[src/rtl/dmem_arbiter.sv]
// rtl/dmem_arbiter.sv - two-port round-robin arbiter sharing the single-port data memory
//
// Port 0 is the CPU load/store path, port 1 the memory-init/DMA loader.
// At most one word access is granted per cycle, and the response is
// registered one cycle after the accept.
//
// Ports:
//   clk, reset                  clock; asynchronous active-low reset
//   reqN_valid/we/addr/wdata    request from port N (held until reqN_ready)
//   reqN_ready                  combinational grant/accept for port N
//   rspN_valid/rdata/err        registered response pulse for port N
//   mem_addr/din/read/write     drive to the single-port memory
//   mem_dout                    asynchronous read data from memory
module dmem_arbiter #(
    parameter int MAX_BURST = 4,
    parameter int MEM_DEPTH = 16384
) (
    input  logic        clk,
    input  logic        reset,
    input  logic        req0_valid,
    output logic        req0_ready,
    input  logic        req0_we,
    input  logic [31:0] req0_addr,
    input  logic [31:0] req0_wdata,
    output logic        rsp0_valid,
    output logic [31:0] rsp0_rdata,
    output logic        rsp0_err,
    input  logic        req1_valid,
    output logic        req1_ready,
    input  logic        req1_we,
    input  logic [31:0] req1_addr,
    input  logic [31:0] req1_wdata,
    output logic        rsp1_valid,
    output logic [31:0] rsp1_rdata,
    output logic        rsp1_err,
    output logic [31:0] mem_addr,
    output logic [31:0] mem_din,
    output logic        mem_read,
    output logic        mem_write,
    input  logic [31:0] mem_dout
);

    localparam logic [1:0] ST_IDLE = 2'd0;
    localparam logic [1:0] ST_OWN0 = 2'd1;
    localparam logic [1:0] ST_OWN1 = 2'd2;

    localparam int              CW         = $clog2(MAX_BURST + 1);
    localparam logic [CW-1:0]   BURST_MAX  = CW'(MAX_BURST);
    // 34-bit limit so 4*MEM_DEPTH cannot wrap against a 32-bit address.
    localparam logic [33:0]     ADDR_LIMIT = 34'(4 * MEM_DEPTH);

    logic [1:0]    state;
    logic [CW-1:0] beat_cnt;
    logic          rr_last;

    logic          grant_any;
    logic          grant_port;
    logic          accept;
    logic          sel_we;
    logic [31:0]   sel_addr;
    logic [31:0]   sel_wdata;
    logic          sel_err;
    logic          good_read;
    logic          same_owner;

    // Owner keeps the memory while under its burst budget, or indefinitely
    // when the other port has nothing to do; otherwise round-robin decides.
    always_comb begin
        grant_any  = 1'b0;
        grant_port = 1'b0;
        if (state == ST_OWN0 && req0_valid && (beat_cnt < BURST_MAX || !req1_valid)) begin
            grant_any  = 1'b1;
            grant_port = 1'b0;
        end else if (state == ST_OWN1 && req1_valid && (beat_cnt < BURST_MAX || !req0_valid)) begin
            grant_any  = 1'b1;
            grant_port = 1'b1;
        end else if (req0_valid && req1_valid) begin
            grant_any  = 1'b1;
            grant_port = ~rr_last;
        end else if (req0_valid) begin
            grant_any  = 1'b1;
            grant_port = 1'b0;
        end else if (req1_valid) begin
            grant_any  = 1'b1;
            grant_port = 1'b1;
        end
    end

    // Gating with reset makes every combinational output drop the moment
    // reset asserts, not at the next edge.
    assign accept     = grant_any & reset;
    assign req0_ready = accept & ~grant_port;
    assign req1_ready = accept &  grant_port;

    assign sel_we    = grant_port ? req1_we    : req0_we;
    assign sel_addr  = grant_port ? req1_addr  : req0_addr;
    assign sel_wdata = grant_port ? req1_wdata : req0_wdata;
    assign sel_err   = (sel_addr[1:0] != 2'b00) | ({2'b00, sel_addr} >= ADDR_LIMIT);
    assign good_read = accept & ~sel_we & ~sel_err;

    assign mem_addr  = accept ? sel_addr  : 32'h0;
    assign mem_din   = accept ? sel_wdata : 32'h0;
    assign mem_write = accept &  sel_we & ~sel_err;
    assign mem_read  = good_read;

    assign same_owner = (state == ST_OWN0 && !grant_port) || (state == ST_OWN1 && grant_port);

    always_ff @(posedge clk or negedge reset) begin
        if (!reset) begin
            state      <= ST_IDLE;
            beat_cnt   <= '0;
            rr_last    <= 1'b1;
            rsp0_valid <= 1'b0;
            rsp0_rdata <= 32'h0;
            rsp0_err   <= 1'b0;
            rsp1_valid <= 1'b0;
            rsp1_rdata <= 32'h0;
            rsp1_err   <= 1'b0;
        end else begin
            rsp0_valid <= req0_ready;
            rsp0_err   <= req0_ready & sel_err;
            rsp0_rdata <= (req0_ready && good_read) ? mem_dout : 32'h0;
            rsp1_valid <= req1_ready;
            rsp1_err   <= req1_ready & sel_err;
            rsp1_rdata <= (req1_ready && good_read) ? mem_dout : 32'h0;

            if (accept) begin
                rr_last <= grant_port;
                if (same_owner) begin
                    if (beat_cnt != BURST_MAX) begin
                        beat_cnt <= beat_cnt + CW'(1);
                    end
                end else begin
                    state    <= grant_port ? ST_OWN1 : ST_OWN0;
                    beat_cnt <= CW'(1);
                end
            end else begin
                state    <= ST_IDLE;
                beat_cnt <= '0;
            end
        end
    end

endmodule

[config.mk]
export PLATFORM = asap7
export DESIGN_NAME = dmem_arbiter
export DESIGN_NICKNAME = d
export VERILOG_FILES = /design/src/rtl/dmem_arbiter.sv
export SDC_FILE = /design/constraint.sdc
export NUM_CORES = 1
export LEC_CHECK = 0
export ABC_AREA = 1
export BUFFER_PORTS_ARGS = -buffer_cell BUFx2_ASAP7_75t_R
export CELL_PAD_IN_SITES_DETAIL_PLACEMENT = 0
export CELL_PAD_IN_SITES_GLOBAL_PLACEMENT = 2
export CORE_UTILIZATION = 25
export CORNER = TC
export CTS_CLUSTER_SIZE = 25
export DETAILED_ROUTE_END_ITERATION = 8
export GPL_TIMING_DRIVEN = 0
export HOLD_SLACK_MARGIN = 5.0
export MAX_ROUTING_LAYER = M5
export PLACE_DENSITY_LB_ADDON = 0.25
export SLEW_MARGIN = 20
export SYNTH_ARGS = -nofsm -noshare
export SYNTH_HDL_FRONTEND = slang
export SYNTH_SLANG_ARGS = --single-unit
[constraint.sdc]
# times in ps, capacitances in fF
create_clock -name clk -period 396 [get_ports clk]
set_clock_uncertainty 10 [all_clocks]
set_input_delay 39.6 -clock clk [delete_from_list [all_inputs] [get_ports clk]]
set_output_delay 39.6 -clock clk [all_outputs]
set_load 1 [all_outputs]
Word level (Yosys, flattened, before mapping)
Index checks and enable logic that the tools add are counted.

cells by class
  bitwise gates (word level) = 14
  add/sub/neg operators = 1
  equality and inequality tests = 5
  order comparisons = 2
  reductions and logical operators = 16
  mux-type cells = 22

operators with widths
  kind                                                    count
  two-way mux 32 bit                                      6
  >= comparator 32 x 17 -> 1 bit (second input constant)  1
  two-way mux 1 bit                                       10
  AND 1 bit                                               9
  logical AND 1 bit                                       9
  two-way mux 3 bit                                       3
  two-way mux 2 bit                                       3
  NOT 1 bit                                               4
  adder 3 x 1 -> 3 bit (second input constant)            1
  logical NOT 1 bit                                       3
  logical OR 1 bit                                        3
  less-than comparator 3 bit (second input constant)      1
  inequality test 3 x 2 -> 1 bit (second input constant)  1
  inequality test 3 bit (second input constant)           1
  equality test 2 x 1 -> 1 bit (second input constant)    1
  equality test 2 bit (second input constant)             1
  inequality test 2 bit (second input constant)           1
  nonzero test 2 bit                                      1
  bitwise OR 1 bit                                        1

word-level totals
  bits in registers = 74
  logic and storage cells = 69
  output and inout bits = 136

Depth between registers and ports, before layout
Gate-level depths: netlist (run 1).

  depth after elaboration = 12
  mapped depth = 14

Worst setup path before layout (run 1)
Ideal clock, no wire load.

  kind = reg2out
  start point = register state[1]
  end point = output port mem_read
  stages on the path, launching flop included = 14
  data arrival time = 362.0 ps
  buffers on the path = 3
  path slack = -15.6 ps
  required time = 346.4 ps
  cell sequence = DFFASRHQNx1 > INVx2 > NOR2x1 > AOI21x1 > NAND2x2 > BUFx6f > OAI21x1 > NOR2x1 > NAND3x1 > NOR2x2 > NAND3x2 > BUFx12f > BUFx12f > INVx1

on the way
  word-level cells in the longest chain between the ends = 10
  elaborated cells on any way between the ends = 20

ends and longest elaborated chain
  element                                                                      RTL line  text
  start, declared                                                              52        logic [1:0] state;
  start signal, assigned                                                       134       state <= grant_port ? ST_OWN1 : ST_OWN0;
  equality test 2 bit                                                          74        end else if (state == ST_OWN1 && req1_valid && (beat_cnt < BURST_MAX || !req0_valid)) begin
  logical AND 1 bit (2 in a row)                                               74
  two-way mux 1 bit                                                            74
  two-way mux 1 bit                                                            71        if (state == ST_OWN0 && req0_valid && (beat_cnt < BURST_MAX || !req1_valid)) begin
  two-way mux 32 bit                                                           96        assign sel_addr = grant_port ? req1_addr : req0_addr;
  >= comparator 32 x 17 -> 1 bit / nonzero test 2 bit (equally long branches)  98        assign sel_err = (sel_addr[1:0] != 2'b00) | ({2'b00, sel_addr} >= ADDR_LIMIT);
  bitwise OR 1 bit                                                             98
  NOT 1 bit                                                                    99        assign good_read = accept & ~sel_we & ~sel_err;
  AND 1 bit (*)                                                                99
  end, declared                                                                38        output logic mem_read,

Every way passes the cells marked *; elsewhere a longest branch is shown, timed or not.

Worst setup path in the final report (run 1)
  start point = register state[1]
  end point = output port mem_write

on the way
  word-level cells in the longest chain between the ends = 10
  elaborated cells on any way between the ends = 19

ends and longest elaborated chain
  element                                                                      RTL line  text
  equality test 2 bit                                                          74
  logical AND 1 bit (2 in a row)                                               74
  two-way mux 1 bit                                                            74
  two-way mux 1 bit                                                            71
  two-way mux 32 bit                                                           96
  >= comparator 32 x 17 -> 1 bit / nonzero test 2 bit (equally long branches)  98
  bitwise OR 1 bit                                                             98
  NOT 1 bit                                                                    103       assign mem_write = accept & sel_we & ~sel_err;
  AND 1 bit (*)                                                                103
  end, declared                                                                39        output logic mem_write,

Marked as above.

==> impl_metrics.ini, run 1 <==
[critical_path]
required_ps = 346
worst_r2r_path_depth = 15
start_kind = register
end_kind = primary output
cp_max_fo = 6
slowest_stage = DFFASRHQNx1
slowest_delay_ps = 67
crit_arrival_ps = 393
crit_path_cell_trace = INVx2 -> NOR2x1 -> AOI21x1 -> NAND2x2 -> BUFx6f -> NAND2x1 -> OAI21x1 -> NOR2x1 -> NAND2x1 -> NOR2x2 -> BUFx6f -> AND4x1 -> BUFx2
critPathKind = reg -> out

[die]
die_h_um = 18.2
start_util_pct = 25.5
core-area_um2 = 257
die_w_um = 18.2
die-area_um2 = 332
fp-row-count = 59
ios = 302

[yosys]
synth_fa_ha_area_share_pct = 0
synth-compound-area-share_pct = 14.5
yosysMostFrequentCell = INVx1
netlist_area_um2 = 65.7
synth-seq-area-share_pct = 42.7
ys.flop_type = DFFASRHQNx1
synth.top_cell.area_share_pct = 42.7
synth_largest_area_cell = DFFASRHQNx1
synth-seq-cells = 74
synth_comb_area_leader = simple AND/OR/NAND/NOR gates
syn_avg_cell_area_um2 = 0.147
synthSimpleGateAreaFrac_pct = 28.9
synthArstFlopShare_pct = 100
synth_cell_type_count = 26
syn_inst = 448
yosys-top-cells-count = INVx1 (125), DFFASRHQNx1 (74), NOR3x1 (54)
yosys_warnings = 1
synth_area_leaders = DFFASRHQNx1 (43%), NOR3x1 (13%), AO22x1 (9.2%)
synth_xor_xnor_area_share_pct = 0.244

[drt]
viasPerCell = 5.49
routedWlPerCell_um = 2.07
first_pass_iters = 4
dr_total_vias = 5572
dr.first_iter.drc_count = 54
wirelength_mm = 2.10
drcViolationCount = 0
ant_nets = 0

[clock_tree]
cts_tree = built
clkSlewWorstSetupHoldPaths_ps = 23
cts_sinks = 74
ctsLongestPathBuffers = 2
cts_made_buffers = 9
cts.htree.levels = 3
cts_root_buffer = BUFx4
insertion_delay_ps = 62

[timing]
maxSlewViolCount = 0
fin_ws_ps = -46.7
finalHoldViolations = 0
period_needed_ps = 443
period_share_pct = 112
maxSlewHeadroom_pct = 61.3
rsz0062_at_grt = yes
max_freq_ghz = 2.26
whs_ps = 9.15
tightest_slew_ps = 124
setup_viol = 50

[global_routing]
grt_pass1_wl_mm = 3.13
overflow = 0
grt_pass1_vias = 5898
grt_use_total_pct = 10.1
grt_max_degree = 37

[cells_and_area]
drive_gt1_share_pct = 49.8
finalNetCount = 1060
diodes = 0
finish.utilization_pct = 40.0
areaGrowthSynthToFinish_pct = 56.6

[flow_run]
maxCapViolCount = 0

[power_and_ir_drop]
finalPower_w = 0.000429
p_leak_nw = 78.9
pwr_density_cell_nw_per_um2 = 4170
vdd_drop_max_uv = 1600

[outcome]
violations = setup timing
outcome = finished with violations

[placement]
hpwl_mm = 1.76
gp_congestion = 0.658
place_ws_ps = -71.7
portBuffers = 301

[hold_path]
hold_class = in -> async
## path summary, 6_finish.rpt
| kind | slack, ps | endpoint | from |
|---|---|---|---|
| min | 9 | rsp0_rdata[10] | reset |
| min in group clk | 10 | rsp0_rdata[26] | mem_dout[26] |
| min reg2reg | 65 | beat_cnt[1] | beat_cnt[0] |
| max reg2reg | -1 | rsp0_rdata[16] | state[1] |
| max in group asynchronous | 304 | rsp0_rdata[30] | reset |
| max | -47 | mem_write | state[1] |
## cell families (layout without fill, tap and decap cells)
family / count (synthesis) / in the layout
AOI/OAI and AO/OA: 77 / 77
xor gates and xnor gates: 1 / 1
and+or+nand+nor: 141 / 141
other: 1 / 74
buffers and inverters: 154 / 530
DFF: 74 / 74
## through the flow
stage / cell area, um^2 / setup TNS (ps) / std cells
6_report: 103 / -1605 / 1015
5_1_grt: 103 / -3427 / 1015
4_1_cts: 102 / -3084 / 1011
3_5_place_dp: 94.9 / -3525 / 942
3_3_place_gp: 94.3 / -5372 / 940
2_1_floorplan: 68.9 / -37.2 / 521
## critical path: cells and delay by family, from the launching register on
kind                   cells  cell delay (ps)
AND/OR/NAND/NOR            7              130
buffers and inverters      4               91
flip-flops                 1               67
AO/OA/AOI/OAI              2               39
## power breakdown
group	total (W)	switching, W	internal (W)
Clock	0.000142	0.0000738	0.0000684
Sequential	0.000125	0.00000143	0.000124
Combinational	0.000161	0.0000849	0.0000760
## layer usage
layer  routed length, um  GRT usage (%)  vias to the layer above  share of wire, %
M1                     -              -                     2196                 -
M2                   718           14.8                     2822                34
M3                   915           14.5                      442                43
M4                   367           6.71                      112                17
M5                   103           2.47                        0               4.9
M6                     0              -                        0                 0
M7                     0              -                        -                 0
## registers in the layout (all words and copies together) (netlist names)
signal,flops
rr_last,1
rsp0_valid,1
rsp1_err,1
rsp1_valid,1
rsp0_rdata,32
beat_cnt,3
rsp0_err,1
rsp1_rdata,32
state,2
## placed cells by master, fill, tap and decap left out, types with 10 or more instances in the layout
cell type	count
BUFx2	348
NOR3x1	54
BUFx6f	14
BUFx3	17
INVx1	124
NOR2x1	18
AND2x2	19
OAI21x1	21
AO22x1	46
DFFASRHQNx1	74
NOR3x2	10
TIEHIx1	74
NAND2x1	22
## layout make-up
type	count	area, um^2
buffer	27	3.62
clock buffer	13	1.47
clock inverter	1	0.102
fill	1421	154
inverter	126	5.57
multi-input combinational	219	29.0
sequential	74	28.1
tap	118	3.44
tie	74	3.24
timing repair buffer	363	28.4
## what timing repair did
action	4_1_cts	5_1_grt
setup endpoints to repair	129	104
pin swaps	13	9
hold buffers	35	0
setup buffers	17	5
gates resized for setup	23	23
hold endpoints to repair	100	0
gates cloned	3	1
(Power assumes the default switching activity.)
==> inputs of run 2 (changes only) <==
--- a/config.mk
+++ b/config.mk
@@ -18,6 +18,6 @@
 export MAX_ROUTING_LAYER = M5
 export PLACE_DENSITY_LB_ADDON = 0.25
-export SLEW_MARGIN = 20
 export SYNTH_ARGS = -nofsm -noshare
 export SYNTH_HDL_FRONTEND = slang
 export SYNTH_SLANG_ARGS = --single-unit
+export TNS_END_PERCENT = 10
==> constraint.sdc (replaced) <==
# times in ps, capacitances in fF
create_clock -name clk -period 396 [get_ports clk]
set_clock_uncertainty 10 [all_clocks]
set_input_delay 79.2 -clock clk [delete_from_list [all_inputs] [get_ports clk]]
set_output_delay 79.2 -clock clk [all_outputs]
set_load 1 [all_outputs]
==> run 2 against run 1 <==
Effect of this change:
- the flow still finishes with violations (setup timing)
- count of clock-buffer cells in the layout unchanged
- routed wire length decreased by 6.8%
- combinational power decreased by 7%
- power increased by 1.2%
- fmax decreased by 9.1%
- sequential share of layout area increased by 1.0 points
- via count decreased by 3.4%
- die area unchanged
- critical path depth unchanged
- core utilization decreased by 1.5 points
- largest cell class is now multi-input gates
- highest routed layer unchanged
==> impl_metrics.ini, run 2 (same netlist as run 1, synthesis figures left out) <==
[drt]
ant_nets = 0
wirelength_mm = 1.96
routedWlPerCell_um = 2.01
drcViolationCount = 0
dr.first_iter.drc_count = 112
viasPerCell = 5.52
wl_m2_um = 671
first_pass_iters = 4
m3WireLength_um = 880
m4_length_um = 314
dr_total_vias = 5383

[die]
fp-row-count = 59
start_util_pct = 25.5
core-area_um2 = 257
die_h_um = 18.2
die_w_um = 18.2
ios = 302
die-area_um2 = 332

[timing]
fin_ws_ps = -90.8
fin_tns_setup_ps = -3747
max_freq_ghz = 2.05
period_share_pct = 123
rsz0062_at_grt = yes
maxSlewHeadroom_pct = 61.8
setup_viol = 103
period_needed_ps = 487
maxSlewViolCount = 0
tightest_slew_ps = 122
finalHoldViolations = 0

[clock_tree]
cts_root_buffer = BUFx4
cts_sinks = 74
ctsLongestPathBuffers = 2
cts_tree = built
insertion_delay_ps = 62
cts_made_buffers = 9
clkSlewWorstSetupHoldPaths_ps = 26
cts.htree.levels = 3

[global_routing]
grt_pass1_wl_mm = 2.96
grt_use_total_pct = 9.37
grt_max_degree = 33
overflow = 0
grt_pass1_vias = 5891

[placement]
gp_congestion = 0.656
portBuffers = 301
hpwl_mm = 1.65

[critical_path]
end_kind = primary output
cp_max_fo = 8
crit_arrival_ps = 398
critPathKind = reg -> out
rr_startpoint = state[0]
required_ps = 307
crit_path_start = beat_cnt[2]
start_kind = register

[power_and_ir_drop]
swShare_pct = 37.1
vdd_drop_max_uv = 1420
combPwrFrac_pct = 34.2
p_int_w = 0.000273
power_switching_w = 0.000161
pwr-share-seq_pct = 28.9
pwr_density_cell_nw_per_um2 = 4370
clkPwrFrac_pct = 36.9
finalPower_w = 0.000434
p_leak_nw = 73.3

[hold_path]
hold_class = in -> async

[cells_and_area]
finalNetCount = 1019
drive_gt1_share_pct = 47.6
fillers = 1359
layout_commonest_cell = BUFx2
mostFrequentLayoutCells = BUFx2 (312), INVx1 (124), DFFASRHQNx1 (74), TIEHIx1 (74), NOR3x1 (54)
diodes = 0
areaGrowthSynthToFinish_pct = 51.0
reg_top3 = rsp0_rdata: 32 flops, rsp1_rdata: 32 flops, beat_cnt: 3 flops

[outcome]
violations = setup timing
outcome = finished with violations

[flow_run]
maxCapViolCount = 0
-- run 2: routing by layer --
layer	share of wire [%]	global-route usage [%]
M7	0	-
M6	0	-
M5	4.8	2.21
M4	16	5.57
M3	45	14.1
M2	34	13.5
-- run 2: area by class of cell --
| class | instances | area [um^2] | area share (%) |
|---|---|---|---|
| Tie cell | 74 | 3.24 | 3.26 |
| Timing Repair Buffer | 322 | 24.6 | 24.8 |
| Tap cell | 118 | 3.44 | 3.47 |
| Buffer | 27 | 3.28 | 3.31 |
| Clock inverter | 2 | 0.204 | 0.206 |
| Sequential cell | 74 | 28.1 | 28.3 |
| Clock buffer | 13 | 1.68 | 1.69 |
| Inverter | 126 | 5.55 | 5.60 |
| Multi-Input combinational cell | 219 | 29.1 | 29.3 |
-- run 2: power groups by stage --
stage | clock network [W] | registers (W) | logic (W)
final | 0.000160 | 0.000125 | 0.000149
after CTS | 0.000163 | 0.000125 | 0.000148
after global placement | 0 | 0.000129 | 0.000140
after detailed placement | 0 | 0.000129 | 0.000142
after floorplan | 0 | 0.000129 | 0.0000791
after global routing | 0.000169 | 0.000125 | 0.000157
-- run 2: worst max-delay path: stages, from the launching register on --
cell	delay, ps
DFFASRHQNx1	67
BUFx3	26
AND2x2	21
AOI21x1	20
NAND2x2	17
BUFx6f	27
NAND2x1	17
OAI21x1	16
NOR2x1	13
NAND2x1	15
NOR2x2	18
BUFx6f	21
AND4x1	30
BUFx2	22
-- run 2: repair_timing --
action                                 CTS  global route
setup endpoints to repair              129           121
resized for setup                       12             9
hold buffers                             0             3
endpoints found under the hold margin    0             4
setup buffers                           16             0
pin swaps                               13             8
-- run 2: final timing paths --
path,end,slack [ps],depth (start not counted)
setup / recovery,mem_write,-91,13
hold / removal,rsp0_rdata[3],18,2
setup reg to reg,rsp1_rdata[11],-10,14
hold reg to reg,beat_cnt[1],65,2
max in group asynchronous,rr_last,313,2
min in group clk,rsp0_rdata[28],33,3
-- run 2: metrics by stage --
| step | utilization, % | hold slack, ps | cells | setup slack, ps | cell area, um^2 |
|---|---|---|---|---|---|
| finish | 38.6 | 17.9 | 975 | -90.8 | 99.2 |
| detailed placement | 36.9 | 66.4 | 942 | -136 | 95.0 |
| floorplan | - | 42.5 | 521 | -53.7 | 68.9 |
| global route | 38.6 | 14.6 | 975 | -111 | 99.2 |
| global placement | 36.7 | 64.3 | 940 | -167 | 94.3 |
| CTS | 38.4 | 5.40 | 973 | -102 | 98.8 |
==> inputs of run 3 (changes only) <==
Settings changed: CELL_PAD_IN_SITES_DETAIL_PLACEMENT 0 to 1, CELL_PAD_IN_SITES_GLOBAL_PLACEMENT 2 to 1, CORE_ASPECT_RATIO set to 1.25, CORE_MARGIN set to 2.5, CORE_UTILIZATION 25 to 31.
==> run 3 against run 2 <==
Effect of this change:
- the run still ends with setup timing unresolved
- via count grew 1.8%
- clock power shrank 12%
- combinational power grew 5%
- non-clock buffer count grew 7
- routed wire length grew 33%
- cell count grew 0.82%
- critical endpoint is now mem_read
==> impl_metrics.ini, run 3 (same netlist as run 1, synthesis figures left out) <==
[clock_tree]
cts_root_buffer = BUFx4
cts_hold_buf = 0
cts.htree.levels = 3
ctsLongestPathBuffers = 2
cts_tree = built
cts_sinks = 74
cts_made_buffers = 9
insertion_delay_ps = 64
clkSlewWorstSetupHoldPaths_ps = 24

[placement]
portBuffers = 301
hpwl_mm = 2.30
gp_congestion = 0.720
place_ws_ps = -131
dpl.cell_count = 942

[timing]
max_freq_ghz = 2.03
maxSlewViolCount = 0
period_share_pct = 124
period_needed_ps = 493
tightest_slew_ps = 122
fin_tns_setup_ps = -4320
finalHoldViolations = 0
maxSlewHeadroom_pct = 61.8
rsz0062_at_grt = yes
setup_viol = 103
fin_ws_ps = -97.0

[cells_and_area]
reg_top3 = rsp0_rdata: 32 flops, rsp1_rdata: 32 flops, beat_cnt: 3 flops
drive_gt1_share_pct = 48.3
areaGrowthSynthToFinish_pct = 52.4
instances_no_fill = 983
layout_commonest_cell = BUFx2
finalNetCount = 1026
fillers = 1469
mostFrequentLayoutCells = BUFx2 (308), INVx1 (124), DFFASRHQNx1 (74), TIEHIx1 (74), NOR3x1 (54)
diodes = 0

[global_routing]
grt_max_degree = 31
grt_pass1_wl_mm = 3.69
grt_pass1_vias = 5861
grt_use_total_pct = 10.5
overflow = 0

[critical_path]
crit_path_start = state[1]
regToRegEndpoint = rsp1_rdata[3]
end_kind = primary output
cp_max_fo = 5
rr_startpoint = state[1]
crit_end = mem_read
r2r_slack_ps = -19
start_kind = register
critPathKind = reg -> out
required_ps = 307
worst_r2r_path_depth = 14
crit_arrival_ps = 404

[flow_run]
maxCapViolCount = 0

[outcome]
violations = setup timing
outcome = finished with violations

[drt]
viasPerCell = 5.57
dr.first_iter.drc_count = 66
first_pass_iters = 4
wirelength_mm = 2.60
ant_nets = 0
drcViolationCount = 0
routedWlPerCell_um = 2.65
dr_total_vias = 5479

[die]
core-area_um2 = 206
ios = 302
die_w_um = 18.0
die-area_um2 = 383
die_h_um = 21.3
fp-row-count = 59
start_util_pct = 31.8

[power_and_ir_drop]
pwr_density_cell_nw_per_um2 = 4220
vdd_drop_max_uv = 1570
p_leak_nw = 75.1

[hold_path]
hold_class = in -> async
run 3: where the power goes:
group          total [W]  internal [W]  leakage, nW  switching, W
combinational   0.000157     0.0000713         62.6     0.0000853
sequential      0.000125      0.000124         10.5    0.00000127
clock           0.000141     0.0000602         1.99     0.0000809
run 3: cell type report:
type / count / area, um^2 / share of cell area [%]
clock buffers: 11 / 1.20 / 1.19
flip-flops and latches: 74 / 28.1 / 28.0
clock inverters: 5 / 0.452 / 0.451
well taps: 118 / 3.44 / 3.44
tie cells: 74 / 3.24 / 3.23
inverters: 126 / 5.55 / 5.55
plain buffers: 28 / 3.62 / 3.61
multi-input cells: 219 / 29.3 / 29.2
repair buffers: 328 / 25.3 / 25.3
run 3: worst min path at each step:
stage | end | slack (ps)
6_report | rsp0_rdata[13] | 9
5_1_grt | rsp1_rdata[13] | 6
4_1_cts | rsp1_rdata[18] | 19
3_5_place_dp | beat_cnt[1] | 67
3_3_place_gp | beat_cnt[1] | 64
2_1_floorplan | rr_last | 43
run 3: what timing repair did:
item	4_1_cts	5_1_grt
endpoints found under the hold margin	0	0
endpoints found under the setup margin	129	132
pin swaps	12	9
resized for setup	23	10
setup buffers	19	4
gates cloned	1	1
run 3: worst max-delay path: stages, from the launching register on:
cell         delay, ps
DFFASRHQNx1         71
INVx2               22
NOR2x2              15
AOI21x1             22
NAND2x2             20
BUFx3               30
OAI21x1             18
NOR2x1              16
NAND2x1             22
NOR2x2              19
NAND3x2             24
BUFx12f             21
BUFx12f             15
INVx3                6
BUFx6f              15
run 3: stage by stage:
step	cell area (um^2)	hold WS [ps]	util, %	total power [W]
floorplan	68.9	42.5	-	0.000208
global placement	94.3	64.3	45.7	0.000271
detailed placement	95.0	66.9	46.0	0.000274
CTS	99.4	19.2	48.1	0.000425
global route	100	6.12	48.5	0.000442
finish	100	9.34	48.5	0.000423
run 3: routing by layer:
metal	GRT usage, %	vias to the layer above	routed length (um)
M7	-	-	0
M1	-	2130	-
M6	-	0	0
M4	9.87	93	621
M3	15.0	437	1100
M2	12.6	2819	750
M5	2.74	0	128
